File: src/rtl/mult_pkg.sv
// Shared definitions for the shift-add multiplier family: FSM state encoding
// and the bit-counter width helper.
package mult_pkg;

    typedef enum logic [1:0] {
        ST_IDLE = 2'd0,
        ST_RUN  = 2'd1,
        ST_DONE = 2'd2
    } mult_state_t;

    // Counter must be able to hold values 0..width inclusive.
    function automatic int cnt_width(input int width);
        return $clog2(width + 1);
    endfunction

endpackage

File: src/rtl/mult_abs_neg.sv
// Conditional two's-complement: passes din through, or negates it when en=1.
// Used for operand magnitudes at load and for the result sign fix-up.
module mult_abs_neg #(
    parameter int W = 16
) (
    input  logic         en,
    input  logic [W-1:0] din,
    output logic [W-1:0] dout
);

    always_comb begin
        dout = en ? -din : din;
    end

endmodule

File: src/rtl/shift_add_mult_n.sv
// Sequential WIDTH x WIDTH shift-add multiplier with start/busy/done handshake
// and per-operation signed mode. Define MUL_EARLY_TERM_EN for early termination.
module shift_add_mult_n
    import mult_pkg::*;
#(
    parameter int WIDTH = 16
) (
    input  logic                 clk,
    input  logic                 rst,
    input  logic                 start,
    input  logic                 is_signed,
    input  logic [WIDTH-1:0]     A,
    input  logic [WIDTH-1:0]     B,
    output logic [2*WIDTH-1:0]   Q,
    output logic                 busy,
    output logic                 done
);

    localparam int PW = 2 * WIDTH;
    localparam int CW = cnt_width(WIDTH);

    mult_state_t     state, state_nx;
    logic [PW-1:0]   mcd, mcd_nx;
    logic [PW-1:0]   acc, acc_nx;
    logic [PW-1:0]   acc_sum, acc_fix;
    logic [PW-1:0]   q_nx;
    logic [WIDTH-1:0] mlr, mlr_nx;
    logic [WIDTH-1:0] a_mag, b_mag;
    logic [CW-1:0]   cnt, cnt_nx;
    logic            neg, neg_nx;
    logic            last;

    mult_abs_neg #(.W(WIDTH)) u_abs_a (
        .en   (is_signed & A[WIDTH-1]),
        .din  (A),
        .dout (a_mag)
    );

    mult_abs_neg #(.W(WIDTH)) u_abs_b (
        .en   (is_signed & B[WIDTH-1]),
        .din  (B),
        .dout (b_mag)
    );

    // Sign fix-up works on the post-add sum so the final iteration and the
    // result write share one edge.
    mult_abs_neg #(.W(PW)) u_fix (
        .en   (neg),
        .din  (acc_sum),
        .dout (acc_fix)
    );

    always_comb begin
        state_nx = state;
        mcd_nx   = mcd;
        mlr_nx   = mlr;
        acc_nx   = acc;
        cnt_nx   = cnt;
        neg_nx   = neg;
        q_nx     = Q;
        acc_sum  = acc + (mlr[0] ? mcd : '0);
`ifdef MUL_EARLY_TERM_EN
        last     = ((mlr >> 1) == '0) || (cnt == CW'(WIDTH - 1));
`else
        last     = (cnt == CW'(WIDTH - 1));
`endif

        case (state)
            ST_IDLE, ST_DONE: begin
                if (start) begin
                    state_nx = ST_RUN;
                    mcd_nx   = {{WIDTH{1'b0}}, a_mag};
                    mlr_nx   = b_mag;
                    acc_nx   = '0;
                    cnt_nx   = '0;
                    neg_nx   = is_signed & (A[WIDTH-1] ^ B[WIDTH-1]);
                end else begin
                    state_nx = ST_IDLE;
                end
            end
            ST_RUN: begin
                acc_nx = acc_sum;
                mcd_nx = mcd << 1;
                mlr_nx = mlr >> 1;
                cnt_nx = cnt + CW'(1);
                if (last) begin
                    state_nx = ST_DONE;
                    q_nx     = acc_fix;
                end
            end
            default: state_nx = ST_IDLE;
        endcase
    end

    always_ff @(posedge clk) begin
        if (rst) begin
            state <= ST_IDLE;
            mcd   <= '0;
            mlr   <= '0;
            acc   <= '0;
            cnt   <= '0;
            neg   <= 1'b0;
            Q     <= '0;
        end else begin
            state <= state_nx;
            mcd   <= mcd_nx;
            mlr   <= mlr_nx;
            acc   <= acc_nx;
            cnt   <= cnt_nx;
            neg   <= neg_nx;
            Q     <= q_nx;
        end
    end

    always_comb begin
        busy = (state == ST_RUN);
        done = (state == ST_DONE);
    end

endmodule
File: config.mk
export PLATFORM = asap7
export DESIGN_NAME = shift_add_mult_n
export DESIGN_NICKNAME = d
export VERILOG_FILES = /design/src/rtl/mult_pkg.sv /design/src/rtl/mult_abs_neg.sv /design/src/rtl/shift_add_mult_n.sv
export SDC_FILE = /design/constraint.sdc
export NUM_CORES = 1
export LEC_CHECK = 0
export BUFFER_PORTS_ARGS = -buffer_cell BUFx2_ASAP7_75t_R
export CAP_MARGIN = 20
export CORE_MARGIN = 2
export CORE_UTILIZATION = 33
export CORNER = BC
export DETAILED_ROUTE_END_ITERATION = 12
export REMOVE_ABC_BUFFERS = 1
export SLEW_MARGIN = 10
export SYNTH_ARGS = -nofsm -noshare
export SYNTH_HDL_FRONTEND = slang
export SYNTH_SLANG_ARGS = --single-unit
export TNS_END_PERCENT = 100
File: constraint.sdc
# times in ps, capacitances in fF
create_clock -name clk -period 540 [get_ports clk]
set_clock_uncertainty 10 [all_clocks]
set_input_delay 0 -clock clk [delete_from_list [all_inputs] [get_ports clk]]
set_output_delay 0 -clock clk [all_outputs]
set_load 2 [all_outputs]
==> out/results.tsv, run 1 <==
stage	metric	value	unit
worst_setup_path	critPathCapture	Q[31]$_SDFFE_PP0P_	
worst_setup_path	r2r_end	Q[31]$_SDFFE_PP0P_	
worst_setup_path	cpMostUsedCell	OR3x1	
yosys	syn-instance-count	1221	
timing	period_minus_slack	452	ps
routing	ant_nets	0	
job	cap_violations	0	
power_and_ir_drop	static-leakage-power	119	nW
layout	area_growth_syn_to_layout	12.6	%
layout	fillers	2239	
routing	dr_wl_m4	231	um
placement	dp_slack	102	ps
yosys	synth_compound_area_share	31.7	%
routing	drt-initial-drc-count	251	
timing	relSlewSlack	29.5	%
worst_setup_path	max_stage_delay	52	ps
routing	firstDrtPassIters	4	
yosys	syn_area	155	um2
timing	setup_viol	0	
worst_setup_path	required	581	ps
timing	worst_slack	88.0	ps
floorplanning	core-area	461	um2
yosys	synth.avg_cell_area	0.127	um2
yosys	synth_warnings	1	
power_and_ir_drop	ir_drop	0.00481	V
layout	final_nets	1383	
yosys	synth_comb_area_leader	compound AO/OA/AOI/OAI gates	
worst_setup_path	end_kind	register	
grt	grt_pass1_wl	5500	um
routing	totalWireLength	3570	um
worst_setup_path	cp.depth	12	
floorplanning	rows	79	
routing	routed-wl-m3	1730	um
clocking	post_cts_resized	0	
floorplanning	die_w	25.7	um
routing	viasPerCell	7.59	
clocking	clock_latency	61	ps
yosys	ys_seq_elements	120	
worst_setup_path	reg2reg_setup_slack	88	ps
layout	antenna_cells	0	
clocking	cts_sinks	120	
worst_setup_path	startpoint_type	register	
clocking	root_buffer	BUFx8	
yosys	async_flop_share	0	%
yosys	ys_seq_area_share	22.5	%
floorplanning	die_h	25.7	um
yosys	yosys.cell_types.count	47	
timing	fin_crit_sh	83.7	%
placement	place_hpwl	2590	um
timing	worst_pin_slew	226	ps
clocking	cts_setup_buffers	0	
worst_setup_path	worstPathMaxFanout	70	
worst_setup_path	reg2reg_from	mlr[0]$_SDFFE_PP0P_	
worst_setup_path	path_cells	BUFx6f > NOR2x1 > XNOR2x1 > AO32x1 > AO21x1 > OR3x1 > AOI21x1 > OR3x1 > AND4x1 > AND5x1 > OA21x2 > OA31x2	
layout	drive_above_1_share	48.2	%
grt	first_global_vias	10100	
routing	wl_per_cell	2.35	um
clocking	postCtsHoldBufs	128	
min_path	hold_path_class	input pin to register	
power_and_ir_drop	power_density	6150	nW/um2
clocking	h-tree-depth	4	
worst_setup_path	critical_path.top_delay_family	simple AND/OR/NAND/NOR gates	
worst_setup_path	r2r_cells	12	
yosys	synth_xor_area_share	13.1	%
placement	place_congestion	0.568	
grt	grt_use_total	6.36	%
floorplanning	die_area	660	um2
timing	hold_viol_final	0	
routing	drc_errors	0	
timing	max_freq	2.21	GHz
routing	dr_total_vias	11500	
clocking	cts_inserted_buffers	17	
clocking	cts_tree	built	
clocking	clkSlewWorstSetupHoldPaths	11	ps
worst_setup_path	crit_slowest_cell	DFFHQNx2	
floorplanning	io_pins	70	
yosys	yosys.area_share.simple	24.9	%
floorplanning	start_util	33.7	%
layout	utilization	38.0	%
grt	grt_overflow	0	
clocking	cts_buffer_depth	2	
timing	slew_violations	0	
yosys	synthAdderAreaFrac	0.638	%
worst_setup_path	path_buf_inv	1	
placement	io_buffers	69	
worst_setup_path	worstPathArrival	493	ps
timing	rsz0062_at_grt	false	
outcome	status	finished, final reports clean	
routing	m2_length	1550	um
yosys	ys.flop_type	DFFHQNx1	
worst_setup_path	path_class	register to register	
grt	grt_max_degree	80	
worst_setup_path	cp-startpoint	mlr[0]$_SDFFE_PP0P_	
[worst min-delay path: stages]
cell and delay (ps):
BUFx2 10, BUFx2 12, AND2x2 37, OR4x1 20
INVx1 5
[layout by cell type, fill, tap and decap left out, drive strengths merged, types with 2 or more instances in the layout]
cell     count
AND2       118
AND3        43
AND4        19
AND5         8
AO21       105
AO211        7
AO221        9
AO31        25
AO32        12
AOI21       19
AOI211      17
AOI221       2
BUF        223
CKINVDC      3
DFFHQN     120
INV         82
MAJ          6
NAND2       72
NAND3        7
NOR2        73
NOR3         8
OA21        38
OA211       41
OA22        12
OA222        2
OA31         2
OAI21       13
OAI22       76
OR2         27
OR3         33
OR4          6
XNOR2       79
XOR2        48
[Yosys cell counts, types with 7 or more instances]
| master | instances | share of area [%] |
|---|---|---|
| DFFHQNx1 | 120 | 23 |
| AND2x2 | 117 | 6.6 |
| AO21x1 | 105 | 5.9 |
| XNOR2x2 | 78 | 8.1 |
| OAI22x1 | 76 | 7.1 |
| BUFx2 | 73 | 3.4 |
| INVx1 | 72 | 2.0 |
| NAND2x1 | 72 | 4.1 |
| NOR2x1 | 70 | 3.9 |
| XOR2x2 | 48 | 5.0 |
| AND3x1 | 43 | 2.4 |
| OA211x2 | 41 | 3.1 |
| OA21x2 | 38 | 2.5 |
| OR3x1 | 31 | 1.7 |
| OR2x2 | 27 | 1.5 |
| AO31x2 | 25 | 3.8 |
| AOI21x1 | 19 | 1.4 |
| AND4x1 | 17 | 1.1 |
| AOI211x1 | 17 | 1.9 |
| BUFx3 | 14 | 0.79 |
| OAI21x1 | 13 | 0.98 |
| AO32x1 | 12 | 0.90 |
| OA22x2 | 12 | 1.1 |
| AO221x1 | 9 | 0.84 |
| NOR3x1 | 8 | 0.83 |
| AO211x2 | 7 | 1.1 |
| NAND3x1 | 7 | 0.72 |
[logic make-up after synthesis]
family | count (synthesis)
flops | 120
fa+ha+maj | 7
compound gates | 383
simple gates | 414
xor+xnor | 127
buf+inv | 170
[per-layer routing]
metal  global-route usage (%)  share of wire (%)  vias up
M5                       1.23                1.5        0
M7                          0                  0        -
M3                       12.5                 49      473
M1                          -                  -     4541
M4                       1.48                6.5       43
M2                       15.6                 43     6458
M6                          0                  0        0
[where the power goes]
| part | internal, W | leakage, nW | switching (W) | total [W] |
|---|---|---|---|---|
| Sequential | 0.000349 | 19.8 | 0.0000183 | 0.000367 |
| Clock | 0.000328 | 6.94 | 0.000199 | 0.000527 |
| Combinational | 0.0000921 | 92.0 | 0.0000899 | 0.000182 |
[final cells by class]
class | count | area (um2) | area share [%]
clock buffer | 19 | 5.82 | 3.32
tap | 158 | 4.61 | 2.63
clock inverter | 13 | 1.95 | 1.12
multi-input combinational | 931 | 109 | 62.5
inverter | 72 | 3.16 | 1.81
sequential | 120 | 35.0 | 20.0
timing repair buffer | 204 | 15.1 | 8.62
[state kept, by name, summed over array words and instances (netlist names)]
name   flops
neg        1
cnt        5
state      2
mlr       16
mcd       32
acc       32
Q         32
[metrics by stage]
step	instance area [um2]	instances	hold WS [ps]	TNS (ps)	total power, W
2_1_floorplan	147	1123	-15.3	-2711	0.000503
3_3_place_gp	158	1357	23.0	0	0.000529
3_5_place_dp	158	1357	23.2	0	0.000529
4_1_cts	175	1517	1.44	0	0.00108
5_1_grt	175	1517	4.96	0	0.00110
6_report	175	1517	3.57	0	0.00108
[how the worst min path moves through the flow]
stage	startpoint	end	slack, ps	cells past startpoint
after floorplan	rst	cnt[1]$_SDFFE_PP0P_	-15	1
after global placement	A[0]	mcd[0]$_SDFFE_PP0P_	23	3
after detailed placement	A[0]	mcd[0]$_SDFFE_PP0P_	23	3
after CTS	B[15]	mlr[15]$_SDFFE_PP0P_	1	8
after global routing	A[6]	mcd[6]$_SDFFE_PP0P_	5	7
final	start	cnt[3]$_SDFFE_PP0P_	4	5
No activity file was read; power rests on OpenSTA's default activity.
==> inputs of run 2 (changes only) <==
Clock period 540 ps to 395 ps, I/O delays scaled along.
==> run 2 against run 1 <==
  * The flow now finishes with violations (setup timing)
  * Maximum frequency increased by 14%
  * Register-to-register slack got worse by 91 ps
  * Count of clock-buffer cells in the layout increased by 6
  * Final area grew 8.6%
  * Critical path depth is 2 higher
  * Largest power group unchanged
  * First-iteration DRC count decreased by 13%
  * Highest routed layer unchanged
  * Combinational power grew 55%
  * Die area did not move
  * Hold slack better by 3.6 ps
  * Flip-flop and latch count unchanged
==> out/results.tsv, run 2 (synthesized netlist as in run 1, its figures left out) <==
stage	metric	value	unit	change
floorplanning	io_pins	70		unchanged
routing	routed-wl-m3	1760	um	was 1730 um
clocking	cts_sinks	120		unchanged
min_path	whs_path_depth	8		was 5
power_and_ir_drop	static-leakage-power	140	nW	was 119 nW
routing	m2_length	1600	um	was 1550 um
min_path	hold_path_class	input pin to register		unchanged
worst_setup_path	worstPathArrival	438	ps	was 493 ps
routing	totalWireLength	3640	um	was 3570 um
worst_setup_path	r2r_cells	14		was 12
layout	layout_commonest_cell	BUFx2		unchanged
routing	dr_total_vias	12000		was 11,500
floorplanning	die_w	25.7	um	unchanged
timing	worst_pin_slew	184	ps	was 226 ps
clocking	cts_buffer_depth	2		unchanged
layout	area_growth_syn_to_layout	22.3	%	was 12.6%
routing	ant_nets	0		unchanged
worst_setup_path	path_class	register to register		unchanged
worst_setup_path	path_cells	BUFx6f > BUFx12f > BUFx12f > NOR2x2 > XNOR2x2 > AO31x2 > AND4x1 > NAND3x1 > AO32x1 > XOR2x2 > AND4x2 > AND5x1 > OA21x2 > OA31x2		was BUFx6f > NOR2x1 > XNOR2x1 > AO32x1 > AO21x1 > OR3x1 > AOI21x1 > OR3x1 > AND4x1 > AND5x1 > OA21x2 > OA31x2
floorplanning	start_util	33.7	%	unchanged
floorplanning	rows	79		unchanged
floorplanning	core-area	461	um2	unchanged
clocking	cts_tree	built		unchanged
placement	dp_slack	-8.93	ps	was 102 ps
layout	final_nets	1526		was 1,383
layout	drive_above_1_share	54.4	%	was 48.2%
layout	multi_input_area	110	um2	was 109 um2
clocking	h-tree-depth	4		unchanged
power_and_ir_drop	ir_drop	0.00717	V	was 0.00481 V
clocking	root_buffer	BUFx8		unchanged
worst_setup_path	cpMostUsedCell	BUFx12f		was OR3x1
grt	first_global_vias	10800		was 10,100
routing	dr_wl_m4	212	um	was 231 um
layout	seq_area	35.0	um2	unchanged
job	cap_violations	0		unchanged
grt	grt_pass1_wl	5620	um	was 5500 um
placement	place_hpwl	2740	um	was 2590 um
min_path	hold_path_end	mlr[15]$_SDFFE_PP0P_		was cnt[3]$_SDFFE_PP0P_
worst_setup_path	reg2reg_setup_slack	-3	ps	was 88 ps
timing	slew_violations	0		unchanged
timing	worst_slack	-3.04	ps	was 88.0 ps
floorplanning	die_area	660	um2	unchanged
timing	relSlewSlack	42.6	%	was 29.5%
routing	wl_per_cell	2.19	um	was 2.35 um
clocking	cts_inserted_buffers	17		unchanged
layout	final_cell_mix	BUFx2 (198), BUFx3 (136), DFFHQNx1 (119)		was BUFx2 (198), DFFHQNx1 (119), AND2x2 (117)
placement	place_congestion	0.581		was 0.568
floorplanning	die_h	25.7	um	unchanged
timing	fin_crit_sh	101	%	was 83.7%
layout	antenna_cells	0		unchanged
outcome	violations	setup timing		
worst_setup_path	r2r_end	Q[31]$_SDFFE_PP0P_		unchanged
min_path	hold_start	B[15]		was start
timing	setup_viol	1		was 0
grt	grt_overflow	0		unchanged
worst_setup_path	worstPathMaxFanout	19		was 70
grt	grt_use_total	6.50	%	was 6.36%
layout	finalNonFillerCells	1660		was 1,517
timing	hold_viol_final	0		unchanged
timing	rsz0062_at_grt	true		was false
timing	period_minus_slack	398	ps	was 452 ps
worst_setup_path	startpoint_type	register		unchanged
placement	io_buffers	69		unchanged
timing	max_freq	2.51	GHz	was 2.21 GHz
clocking	clock_latency	62	ps	was 61 ps
grt	grt_max_degree	73		was 80
worst_setup_path	max_stage_delay	47	ps	was 52 ps
routing	drc_errors	0		unchanged
routing	firstDrtPassIters	4		unchanged
outcome	status	complete, but fails checks		was finished, final reports clean
worst_setup_path	end_kind	register		unchanged
layout	reg.largest.list	Q x32, acc x32, mcd x32		unchanged
worst_setup_path	required	435	ps	was 581 ps
clocking	clkSlewWorstSetupHoldPaths	10	ps	was 11 ps
routing	viasPerCell	7.22		was 7.59
routing	drt-initial-drc-count	219		was 251
power_and_ir_drop	p_total	0.00161	W	was 0.00108 W
placement	dp_cells	1493		was 1,357
layout	fillers	2182		was 2,239
power_and_ir_drop	power_density	8470	nW/um2	was 6150 nW/um2
worst_setup_path	crit_slowest_cell	DFFHQNx2		unchanged
worst_setup_path	reg2reg_from	mlr[0]$_SDFFE_PP0P_		unchanged
run 2: worst max-delay path: cells and delay by family (launching register included):
kind                      cells  cell delay (ps)
AOI/OAI and AO/OA             4               84
xor gates and xnor gates      2               54
buffers and inverters         3               55
DFF                           1               47
and+or+nand+nor               5              116
run 2: timing repair:
item | 4_1_cts | 5_1_grt
pin swaps | 5 | 18
setup endpoints to repair | 8 | 15
hold buffers | 129 | 0
resized for setup | 9 | 17
gates cloned | 1 | 0
setup buffers | 4 | 1
endpoints found under the hold margin | 50 | 0
run 2: worst max path at each step:
stage | from | end | slack [ps]
2_1_floorplan | mlr[0]$_SDFFE_PP0P_ | Q[28]$_SDFFE_PP0P_ | -267
3_3_place_gp | mlr[0]$_SDFFE_PP0P_ | Q[31]$_SDFFE_PP0P_ | -6
3_5_place_dp | mlr[0]$_SDFFE_PP0P_ | Q[31]$_SDFFE_PP0P_ | -9
4_1_cts | mlr[0]$_SDFFE_PP0P_ | Q[28]$_SDFFE_PP0P_ | 0.2
5_1_grt | mlr[0]$_SDFFE_PP0P_ | Q[28]$_SDFFE_PP0P_ | -7
6_report | mlr[0]$_SDFFE_PP0P_ | Q[31]$_SDFFE_PP0P_ | -3
run 2: metal layers:
metal | track usage [%] | vias to the layer above | share of wire (%)
M7 | 0 | - | 0
M6 | 0 | 0 | 0
M5 | 1.42 | 0 | 1.8
M4 | 1.50 | 57 | 5.8
M3 | 12.8 | 458 | 48
M2 | 15.8 | 6641 | 44
M1 | - | 4826 | -
run 2: cell type report:
type | count | share of cell area (%)
Clock inverter | 7 | 0.583
Multi-Input combinational cell | 931 | 57.9
Clock buffer | 25 | 4.03
Tap cell | 158 | 2.42
Timing Repair Buffer | 347 | 15.0
Inverter | 72 | 1.66
Sequential cell | 120 | 18.4
run 2: where the power goes:
group	internal [W]	switching [W]	leakage, nW	total [W]
Sequential	0.000477	0.0000175	19.8	0.000494
Clock	0.000574	0.000258	8.29	0.000832
Combinational	0.000146	0.000137	112	0.000283
run 2: per-stage QoR:
stage / util (%) / setup TNS [ps] / cell area (um2) / hold WS, ps
6_report: 41.3 / -3.04 / 190 / 7.12
5_1_grt: 41.3 / -31.6 / 190 / 4.92
4_1_cts: 41.1 / 0 / 189 / 1.95
3_5_place_dp: 37.0 / -26.1 / 170 / 23.1
3_3_place_gp: 37.0 / -5.67 / 170 / 22.7
2_1_floorplan: - / -13082 / 147 / -15.3
==> inputs of run 3 (changes only) <==
Settings changed: CAP_MARGIN 20 to default, PLACE_DENSITY from default to 0.54.
==> run 3 against run 2 <==
  * Non-clock buffer count up 17
  * Critical path depth down 1
  * Count of clock-buffer cells in the layout down 1
  * Wire length up 1.9%
  * Sequential power about the same
  * First-iteration DRC count up 12%
  * Final cell count up 1.0%
  * The flow now finishes without violations
  * Via count up 0.33%
  * Die area unchanged
==> out/results.tsv, run 3 (synthesized netlist as in run 1, its figures left out) <==
stage	metric	value	unit	change
outcome	status	finished, final reports clean		was complete, but fails checks
timing	finalHoldWorstSlack	3.17	ps	was 7.12 ps
placement	place_hpwl	2820	um	was 2740 um
clocking	cts_tree	built		unchanged
timing	slew_violations	0		unchanged
routing	viasPerCell	7.17		was 7.22
clocking	clock_latency	62	ps	about the same
timing	worst_slack	5.25	ps	was -3.04 ps
clocking	root_buffer	BUFx8		unchanged
floorplanning	io_pins	70		unchanged
layout	reg.largest.list	Q x32, acc x32, mcd x32		unchanged
timing	rsz0062_at_grt	true		unchanged
routing	ant_nets	0		unchanged
layout	layout_commonest_cell	BUFx2		unchanged
power_and_ir_drop	ir_drop	0.00469	V	was 0.00717 V
min_path	hold_path_class	input pin to register		unchanged
timing	fin_crit_sh	98.7	%	was 101%
worst_setup_path	end_kind	register		unchanged
worst_setup_path	critical_path.top_delay_family	simple AND/OR/NAND/NOR gates		unchanged
layout	area_growth_syn_to_layout	22.6	%	was 22.3%
grt	grt_overflow	0		unchanged
floorplanning	die_area	660	um2	unchanged
timing	setup_viol	0		was 1
grt	grt_pass1_wl	5750	um	was 5620 um
layout	fillers	2309		was 2,182
power_and_ir_drop	power_density	8230	nW/um2	was 8470 nW/um2
timing	hold_viol_final	0		unchanged
worst_setup_path	path_cells	OR3x2 > FAx1 > XNOR2x2 > XNOR2x2 > OR3x2 > NOR2x2 > AND2x4 > AND4x2 > AND5x2 > AND4x2 > AND4x1 > OA21x2 > OA31x2		was BUFx6f > BUFx12f > BUFx12f > NOR2x2 > XNOR2x2 > AO31x2 > AND4x1 > NAND3x1 > AO32x1 > XOR2x2 > AND4x2 > AND5x1 > OA21x2 > OA31x2
floorplanning	die_w	25.7	um	unchanged
routing	drc_errors	0		unchanged
floorplanning	core-area	461	um2	unchanged
layout	antenna_cells	0		unchanged
timing	max_freq	2.57	GHz	was 2.51 GHz
worst_setup_path	max_stage_delay	47	ps	about the same
grt	grt_use_total	6.68	%	was 6.50%
power_and_ir_drop	static-leakage-power	140	nW	about the same
routing	wl_per_cell	2.21	um	was 2.19 um
worst_setup_path	worstPathMaxFanout	6		was 19
routing	totalWireLength	3710	um	was 3640 um
layout	final_nets	1543		was 1,526
worst_setup_path	startpoint_type	register		unchanged
worst_setup_path	worstPathArrival	429	ps	was 438 ps
placement	io_buffers	69		unchanged
job	cap_violations	0		unchanged
clocking	clkSlewWorstSetupHoldPaths	12	ps	was 10 ps
worst_setup_path	required	434	ps	was 435 ps
routing	drt-initial-drc-count	245		was 219
grt	grt_max_degree	74		was 73
timing	period_minus_slack	390	ps	was 398 ps
floorplanning	start_util	33.7	%	unchanged
floorplanning	die_h	25.7	um	unchanged
layout	drive_above_1_share	54.4	%	about the same
floorplanning	rows	79		unchanged
routing	firstDrtPassIters	4		unchanged
layout	final_cell_mix	BUFx2 (196), BUFx3 (157), DFFHQNx1 (119)		was BUFx2 (198), BUFx3 (136), DFFHQNx1 (119)
placement	dp_slack	-5.60	ps	was -8.93 ps
timing	relSlewSlack	48.4	%	was 42.6%
routing	dr_total_vias	12000		about the same
worst_setup_path	crit_slowest_cell	DFFHQNx2		unchanged
clocking	h-tree-depth	4		unchanged
clocking	cts_sinks	120		unchanged
timing	worst_pin_slew	165	ps	was 184 ps
worst_setup_path	path_class	register to register		unchanged
placement	place_congestion	0.578		was 0.581
grt	first_global_vias	11000		was 10,800
clocking	cts_buffer_depth	2		unchanged
worst_setup_path	path_buf_inv	0		was 3
clocking	cts_inserted_buffers	17		unchanged
==> run 3: cell types whose count changed in the layout (fill, tap and decap cells not counted), moves of 2 or more <==
cell,change
BUFx2,-2
BUFx12f,-2
AND4x1,+2
INVx6,+2
BUFx6f,+2
AO21x1,+4
AND4x2,-2
BUFx3,+21
AO21x2,-4
==> run 3: final cells by class <==
| type | count | area (um2) | area share (%) |
|---|---|---|---|
| Inverter | 72 | 3.16 | 1.66 |
| Timing Repair Buffer | 364 | 29.7 | 15.6 |
| Multi-Input combinational cell | 931 | 110 | 57.7 |
| Clock buffer | 24 | 7.07 | 3.71 |
| Tap cell | 158 | 4.61 | 2.42 |
| Sequential cell | 120 | 35.0 | 18.4 |
| Clock inverter | 8 | 1.05 | 0.551 |
==> run 3: path summary, 6_finish.rpt <==
kind	start	endpoint	slack (ps)	cells past startpoint
worst max-delay path	mlr[0]$_SDFFE_PP0P_	Q[28]$_SDFFE_PP0P_	5	13
worst min-delay path	A[13]	mcd[15]$_SDFFE_PP0P_	3	7
worst max register to register	mlr[0]$_SDFFE_PP0P_	Q[28]$_SDFFE_PP0P_	5	13
worst min register to register	Q[1]$_SDFFE_PP0P_	Q[1]$_SDFFE_PP0P_	32	1
==> run 3: worst register-to-register path, stage by stage (launching register included) <==
cell and delay [ps]:
DFFHQNx2 47, OR3x2 31, FAx1 25, XNOR2x2 27, XNOR2x2 25, OR3x2 28
NOR2x2 9, AND2x4 14, AND4x2 28, AND5x2 29, AND4x2 37, AND4x1 30
OA21x2 18, OA31x2 19
==> run 3: through the flow <==
stage | cell area (um2) | cells | power [W] | util, % | TNS [ps]
4_1_cts | 190 | 1677 | 0.00158 | 41.2 | 0
6_report | 191 | 1677 | 0.00157 | 41.4 | 0
3_5_place_dp | 172 | 1518 | 0.000751 | 37.4 | -14.6
3_3_place_gp | 172 | 1518 | 0.000750 | 37.4 | -4.64
2_1_floorplan | 147 | 1123 | 0.000687 | - | -13082
5_1_grt | 191 | 1677 | 0.00161 | 41.4 | -5.25
==> run 3: routing by layer <==
metal  vias up  routed length [um]  global-route usage [%]
M4          54                 196                    1.43
M2        6721                1630                    15.9
M5           0                  64                    1.51
M7           -                   0                       0
M1        4860                   -                       -
M6           0                   0                       0
M3         386                1820                    13.5
==> run 3: repair_timing <==
item / 4_1_cts / 5_1_grt
resized for setup: 1 / 17
hold endpoints to repair: 50 / 0
setup buffers: 1 / 0
hold buffers: 126 / 0
setup endpoints to repair: 3 / 12
pin swaps: 1 / 14
==> run 3: power by group <==
group	total, W	switching, W	internal [W]
registers	0.000495	0.0000183	0.000476
clock network	0.000792	0.000262	0.000530
logic	0.000283	0.000135	0.000147
